### src/rtl/hams_pkg.sv
// Shared HAMS types and constants: the pair type, the chunk width and the
// state encoding for the chunk-merge stage.
package hams_pkg;

    localparam int NUM_ELEMENTS = 4;
    localparam int PAIR_W       = 16;

    typedef logic [PAIR_W-1:0] pair_t;

    typedef enum logic [1:0] {
        FILL_A = 2'd0,
        FILL_B = 2'd1,
        MERGE  = 2'd2
    } merge_state_e;

    localparam int MERGE_RUN_LEN = 2 * NUM_ELEMENTS;

endpackage

### src/rtl/hams_chunk_merge_if.sv
// Chunk-in / serial-stream-out bundle for hams_chunk_merge.
// slave is the merge block's view, master is the view of whoever drives it.
interface hams_chunk_merge_if
    import hams_pkg::*;
#(
    parameter int NUM_ELEMENTS = hams_pkg::NUM_ELEMENTS
) ();

    pair_t [NUM_ELEMENTS-1:0] sorted_i;
    logic                     valid_i;
    logic                     ready_o;
    pair_t                    merged_o;
    logic                     valid_o;
    logic                     ready_i;
    logic                     last_o;

    modport slave (
        input  sorted_i, valid_i, ready_i,
        output ready_o, merged_o, valid_o, last_o
    );

    modport master (
        output sorted_i, valid_i, ready_i,
        input  ready_o, merged_o, valid_o, last_o
    );

endinterface

### src/rtl/hams_chunk_buf.sv
// One captured chunk plus its read pointer; head is the next unread pair,
// empty once the pointer has walked past the last entry.
module hams_chunk_buf
    import hams_pkg::*;
#(
    parameter int  N  = 4,
    localparam int PW = $clog2(N) + 1,
    localparam int IW = $clog2(N)
) (
    input  logic            clk,
    input  logic            rst,
    input  logic            load,
    input  pair_t [N-1:0]   data,
    input  logic            clear,
    input  logic            advance,
    output pair_t           head,
    output logic            empty
);

    pair_t [N-1:0] mem_r;
    logic [PW-1:0] ptr_r;

    // Chunk storage, no reset needed since contents are only read after a load.
    always_ff @(posedge clk) begin
        if (load) begin
            mem_r <= data;
        end
    end

    // Read pointer; it is one bit wider than the index so it can reach N.
    always_ff @(posedge clk or posedge rst) begin
        if (rst) begin
            ptr_r <= {PW{1'b0}};
        end else if (clear) begin
            ptr_r <= {PW{1'b0}};
        end else if (advance && !empty) begin
            ptr_r <= ptr_r + PW'(1);
        end
    end

    // When empty the low bits wrap to 0, which is harmless as head is unused then.
    assign head  = mem_r[ptr_r[IW-1:0]];
    assign empty = (ptr_r == PW'(N));

    hams_chunk_buf_chk #(.N(N)) u_chk (
        .clk (clk),
        .rst (rst),
        .ptr (ptr_r)
    );

endmodule

### src/rtl/hams_chunk_buf_chk.sv
// Checker for hams_chunk_buf: the read pointer may reach N but never pass it.
module hams_chunk_buf_chk #(
    parameter int  N  = 4,
    localparam int PW = $clog2(N) + 1
) (
    input logic          clk,
    input logic          rst,
    input logic [PW-1:0] ptr
);

    ptr_in_range: assert property (@(posedge clk) disable iff (rst) ptr <= PW'(N));

endmodule

### src/rtl/hams_chunk_merge.sv
// Captures two sorted chunks and streams them out as one stable, ascending
// run of 2*NUM_ELEMENTS pairs under valid/ready backpressure.
module hams_chunk_merge
    import hams_pkg::*;
#(
    parameter int  NUM_ELEMENTS = hams_pkg::NUM_ELEMENTS,
    localparam int CW           = $clog2(2 * NUM_ELEMENTS)
) (
    input logic               clk,
    input logic               rst,
    hams_chunk_merge_if.slave bus
);

    merge_state_e  state_r;
    merge_state_e  state_next_s;
    logic [CW-1:0] cnt_r;
    pair_t         head_a_s;
    pair_t         head_b_s;
    logic          empty_a_s;
    logic          empty_b_s;
    logic          take_a_s;
    logic          accept_s;
    logic          xfer_s;
    logic          last_s;
    logic          load_a_s;
    logic          load_b_s;

    assign accept_s = bus.valid_i && (state_r != MERGE);
    assign load_a_s = accept_s && (state_r == FILL_A);
    assign load_b_s = accept_s && (state_r == FILL_B);
    assign last_s   = (state_r == MERGE) && (cnt_r == CW'(2 * NUM_ELEMENTS - 1));
    assign xfer_s   = (state_r == MERGE) && bus.ready_i;

    hams_chunk_buf #(.N(NUM_ELEMENTS)) u_buf_a (
        .clk     (clk),
        .rst     (rst),
        .load    (load_a_s),
        .data    (bus.sorted_i),
        .clear   (load_b_s),
        .advance (xfer_s && take_a_s),
        .head    (head_a_s),
        .empty   (empty_a_s)
    );

    hams_chunk_buf #(.N(NUM_ELEMENTS)) u_buf_b (
        .clk     (clk),
        .rst     (rst),
        .load    (load_b_s),
        .data    (bus.sorted_i),
        .clear   (load_b_s),
        .advance (xfer_s && !take_a_s),
        .head    (head_b_s),
        .empty   (empty_b_s)
    );

    // Head select: an exhausted side loses; ties go to A to keep the merge stable.
    always_comb begin
        take_a_s = 1'b0;
        if (empty_a_s) begin
            take_a_s = 1'b0;
        end else if (empty_b_s) begin
            take_a_s = 1'b1;
        end else begin
            take_a_s = (head_a_s <= head_b_s);
        end
    end

    // State register.
    always_ff @(posedge clk or posedge rst) begin
        if (rst) begin
            state_r <= FILL_A;
        end else begin
            state_r <= state_next_s;
        end
    end

    // Next-state logic.
    always_comb begin
        state_next_s = state_r;
        case (state_r)
            FILL_A: begin
                if (accept_s) state_next_s = FILL_B;
                else          state_next_s = FILL_A;
            end
            FILL_B: begin
                if (accept_s) state_next_s = MERGE;
                else          state_next_s = FILL_B;
            end
            MERGE: begin
                if (xfer_s && last_s) state_next_s = FILL_A;
                else                  state_next_s = MERGE;
            end
            default: state_next_s = FILL_A;
        endcase
    end

    // Output counter; it wraps to zero on the final transfer.
    always_ff @(posedge clk or posedge rst) begin
        if (rst) begin
            cnt_r <= {CW{1'b0}};
        end else if (load_b_s) begin
            cnt_r <= {CW{1'b0}};
        end else if (xfer_s) begin
            cnt_r <= cnt_r + CW'(1);
        end
    end

    assign bus.ready_o  = (state_r != MERGE);
    assign bus.valid_o  = (state_r == MERGE);
    assign bus.last_o   = last_s;
    assign bus.merged_o = take_a_s ? head_a_s : head_b_s;

endmodule

### src/flat_wrapper.sv
// flat-port wrapper written by rule: the top's interface ports become plain ports
module hams_chunk_merge_flat import hams_pkg::*;
#(
    parameter int  NUM_ELEMENTS = hams_pkg::NUM_ELEMENTS,
    localparam int CW           = $clog2(2 * NUM_ELEMENTS)
)
  (clk, rst, bus_sorted_i, bus_valid_i, bus_ready_i, bus_ready_o, bus_merged_o, bus_valid_o, bus_last_o);
  hams_chunk_merge_if #(.NUM_ELEMENTS(NUM_ELEMENTS)) bus_i ();
  input logic clk;
  input logic rst;
  input wire logic [$bits(bus_i.sorted_i)-1:0] bus_sorted_i;
  input wire logic [$bits(bus_i.valid_i)-1:0] bus_valid_i;
  input wire logic [$bits(bus_i.ready_i)-1:0] bus_ready_i;
  output wire logic [$bits(bus_i.ready_o)-1:0] bus_ready_o;
  output wire logic [$bits(bus_i.merged_o)-1:0] bus_merged_o;
  output wire logic [$bits(bus_i.valid_o)-1:0] bus_valid_o;
  output wire logic [$bits(bus_i.last_o)-1:0] bus_last_o;
  assign bus_i.sorted_i = bus_sorted_i;
  assign bus_i.valid_i = bus_valid_i;
  assign bus_i.ready_i = bus_ready_i;
  assign bus_ready_o = bus_i.ready_o;
  assign bus_merged_o = bus_i.merged_o;
  assign bus_valid_o = bus_i.valid_o;
  assign bus_last_o = bus_i.last_o;
  hams_chunk_merge #(.NUM_ELEMENTS(NUM_ELEMENTS)) u_core (.clk(clk), .rst(rst), .bus(bus_i));
endmodule
### config.mk
export PLATFORM = ihp-sg13g2
export DESIGN_NAME = hams_chunk_merge_flat
export DESIGN_NICKNAME = d
export VERILOG_FILES = /design/src/rtl/hams_pkg.sv /design/src/rtl/hams_chunk_merge_if.sv /design/src/rtl/hams_chunk_buf.sv /design/src/rtl/hams_chunk_buf_chk.sv /design/src/rtl/hams_chunk_merge.sv /design/src/flat_wrapper.sv
export SDC_FILE = /design/constraint.sdc
export NUM_CORES = 1
export LEC_CHECK = 0
export BUFFER_PORTS_ARGS = -buffer_cell sg13g2_buf_4
export CORE_UTILIZATION = 41
export CTS_CLUSTER_SIZE = 5
export DETAILED_ROUTE_END_ITERATION = 12
export GPL_TIMING_DRIVEN = 0
export PLACE_DENSITY = 0.66
export SKIP_LAST_GASP = 1
export SYNTH_ARGS = -nofsm -noshare
export SYNTH_HDL_FRONTEND = slang
export SYNTH_SLANG_ARGS = --single-unit
### constraint.sdc
create_clock -name clk -period 2 [get_ports clk]
set_input_delay 0.2 -clock clk [delete_from_list [all_inputs] [get_ports clk]]
set_output_delay 0.2 -clock clk [all_outputs]
set_load 0.02 [all_outputs]
==> flow_metrics.py <==
metrics = {
    "setup_path": {
        "critPathKind": "flop to primary output",
        "ff2ff_path_depth": 15,
        "crit_top_cell": "buf_16",
        "critical-path-max-stage-delay_ns": 0.25,
        "reg2reg_from": "u_core.u_buf_a.ptr_r[1]",
        "path_cells": "buf_16 > buf_16 > buf_1 > mux4_1 > xnor2_1 > and4_1 > nand2_2 > nor4_2 > a21o_1 > o21ai_1 > buf_4 > buf_8 > buf_16 > o21ai_1 > buf_4",
        "end_kind": "primary output",
        "critical_path_arrival_ns": 2.43,
        "slowest_stage": "mux4_1",
        "cp_top_family": "buffers and inverters",
        "r2r_slack_ns": -0.09,
        "r2r-end": "u_core.u_buf_b.ptr_r[1]",
        "crit_fanout": 8,
        "worstPathRequired_ns": 1.80,
        "start_kind": "flop",
        "critPathBufInv": 7,
    },
    "hold_path": {
        "worstHoldStart": "bus_sorted_i[37]",
        "whs_endpoint": "u_core.u_buf_a.mem_r[37]",
        "min-delay-path-class": "primary input to flop",
        "hold_depth": 2,
    },
    "route": {
        "vias": 4514,
        "drtPass1Iterations": 4,
        "antenna_left": 0,
        "drt-vias-per-instance": 5.59,
        "routed_wl_mm": 26.8,
        "drtIter0Drc": 229,
        "wl_per_cell_um": 33.2,
        "drcViolationCount": 0,
    },
    "floorplanning": {
        "die_w_um": 207,
        "rows": 45,
        "coreArea_um2": 29200,
        "die_area_um2": 43000,
        "pin_count": 87,
        "start_util_pct": 41.7,
        "die_height_um": 207,
        "tap_cells": 0,
    },
    "cts": {
        "cts_buffers": 49,
        "clock-sinks": 139,
        "cts_tree": "done",
        "clock_latency_ns": 0.37,
        "clkTransAtPathRegs_ns": 0.03,
        "htree_levels": 5,
        "clock_path_buffers": 3,
        "cts_root_buf": "buf_8",
    },
    "finish": {
        "layout_commonest_cell": "mux2_1",
        "fin_cells": 808,
        "area_delta_synth_final_pct": 39.4,
        "register_area_um2": 6810,
        "fin_nets": 867,
        "layout_common_cells": "mux2_1, dfrbpq_1, tiehi",
        "fill_cells": 1460,
        "multi_input_area_um2": 4970,
        "drive_gt1_share_pct": 22.6,
        "antenna_cells": 0,
        "finalInstanceArea_um2": 17000,
    },
    "timing": {
        "drv_fanout": 1,
        "fin_hold_ws_ns": 0.0256,
        "max_freq_mhz": 380,
        "skew_ns": 0.00530,
        "worst_slew_pin_slew_ns": 0.369,
        "post-route-period-util_pct": 131,
        "hold_viol_final": 0,
        "rsz0062_at_grt": "true",
        "drv_slew": 0,
        "relSlewSlack_pct": 85.3,
        "setup_viol": 22,
        "post-route-min-period_ns": 2.63,
        "setup_slack_ns": -0.629,
    },
    "logic_synthesis": {
        "syn_area_per_cell_um2": 26.4,
        "syn_inst": 462,
        "synth_area_um2": 12200,
        "ys_seq_area_share_pct": 55.9,
        "ys_warn_count": 1,
        "ys_seq_elements": 139,
        "synth_cell_types": 30,
    },
    "global_route": {
        "grt_pass1_vias": 4973,
        "antenna_found_initial": 0,
        "grt_first_pass_wirelength_mm": 39.0,
        "overflow": 0,
        "global_route.usage.total_pct": 8.54,
        "grt_max_degree": 17,
    },
    "placed_design": {
        "dp_hpwl_mm": 20.4,
        "io_buffer_count": 86,
        "place_area_um2": 14500,
        "dp_cells": 701,
        "globalplace.congestion": 0.491,
    },
    "job": {
        "cap_violations": 0,
    },
    "outcome": {
        "violations": "fanout limit, setup timing",
        "outcome": "finished with violations",
    },
}
## stage by stage
step                      setup TNS [ns]  setup slack, ns  utilization (%)
after floorplan                        0            0.140                -
after global placement             -7.49           -0.427             49.1
after CTS                          -9.96           -0.646             57.1
after global routing              -13.23           -0.786             58.1
final                              -9.76           -0.629             58.1
after detailed placement          -26.13            -1.43             49.8
## area by class of cell
type,instances,area share [%]
Multi-Input combinational cell,280,29.3
Tie cell,128,5.47
Buffer,29,2.34
Clock inverter,11,0.352
Inverter,12,0.385
Clock buffer,49,8.85
Timing Repair Buffer,160,13.2
Sequential cell,139,40.1
## cell usage after synthesis
cell      instances  area share (%)
nor4_2            2            0.36
buf_1            19             1.1
dfrbpq_1        139              56
nor2_1            3            0.18
nand3_1           4            0.30
a22oi_1           3            0.27
a21o_1            1            0.10
nor2b_1          15             1.1
a221oi_1          5            0.60
mux4_1           32              10
mux2_1          143              21
inv_1            12            0.54
nand3b_1          1            0.10
buf_4             2            0.24
and3_1            1            0.10
nor3_1            4            0.30
and4_1            5            0.60
nand2_1          13            0.77
xnor2_1           9             1.1
and2_1            5            0.37
buf_16            2            0.74
tiehi             1           0.060
o21ai_1          15             1.1
or3_1             3            0.31
a21oi_1           2            0.15
buf_2             3            0.22
buf_8             4            0.77
nor4_1            1           0.089
xor2_1            5            0.60
nand2b_1          8            0.60
## kinds of logic (layout without fill, tap and decap cells)
kind of cell / Yosys count / in the layout / share of synthesized area, %
other cells: 1 / 128 / 0.0596
xor+xnor: 14 / 14 / 1.67
buf+inv: 42 / 261 / 3.65
simple gates: 65 / 65 / 5.20
compound gates: 26 / 26 / 2.23
mux: 175 / 175 / 31.3
flops: 139 / 139 / 55.9
## repair_timing
action                     in CTS  in global routing
hold endpoints to repair        0                  8
resized for setup              44                 16
hold buffers                    0                  8
pin swaps                      13                  9
setup endpoints to repair      22                 37
setup buffers                  41                 12
## flip-flops by register name, indices dropped and copies added (netlist names)
name	cells
u_core.u_buf_a.ptr_r	3
u_core.u_buf_b.mem_r	64
u_core.cnt_r	3
u_core.state_r	2
u_core.u_buf_b.ptr_r	3
u_core.u_buf_a.mem_r	64
## how the worst max path moves through the flow
stage	endpoint	startpoint	slack, ns	depth (start not counted)
after floorplan	bus_merged_o[10]	u_core.u_buf_a.ptr_r[1]	0.14	12
after global placement	bus_merged_o[13]	u_core.u_buf_b.ptr_r[0]	-0.43	12
after detailed placement	bus_merged_o[7]	u_core.u_buf_b.ptr_r[1]	-1.43	15
after CTS	bus_merged_o[13]	u_core.u_buf_b.ptr_r[1]	-0.65	17
after global routing	bus_merged_o[7]	u_core.u_buf_a.ptr_r[1]	-0.79	16
final	bus_merged_o[13]	u_core.u_buf_a.ptr_r[1]	-0.63	15
## per-layer routing
| layer | share of wire, % | global-route usage [%] | routed length (µm) |
|---|---|---|---|
| Metal3 | 44 | 13.5 | 11700 |
| Metal5 | 0 | 0 | 0 |
| Metal2 | 54 | 21.3 | 14400 |
| Metal4 | 2.2 | 0.238 | 600 |
Power is left out: the tool's default activity adds up to more than one toggle a clock period on the data nets, which glitch-free logic cannot reach.
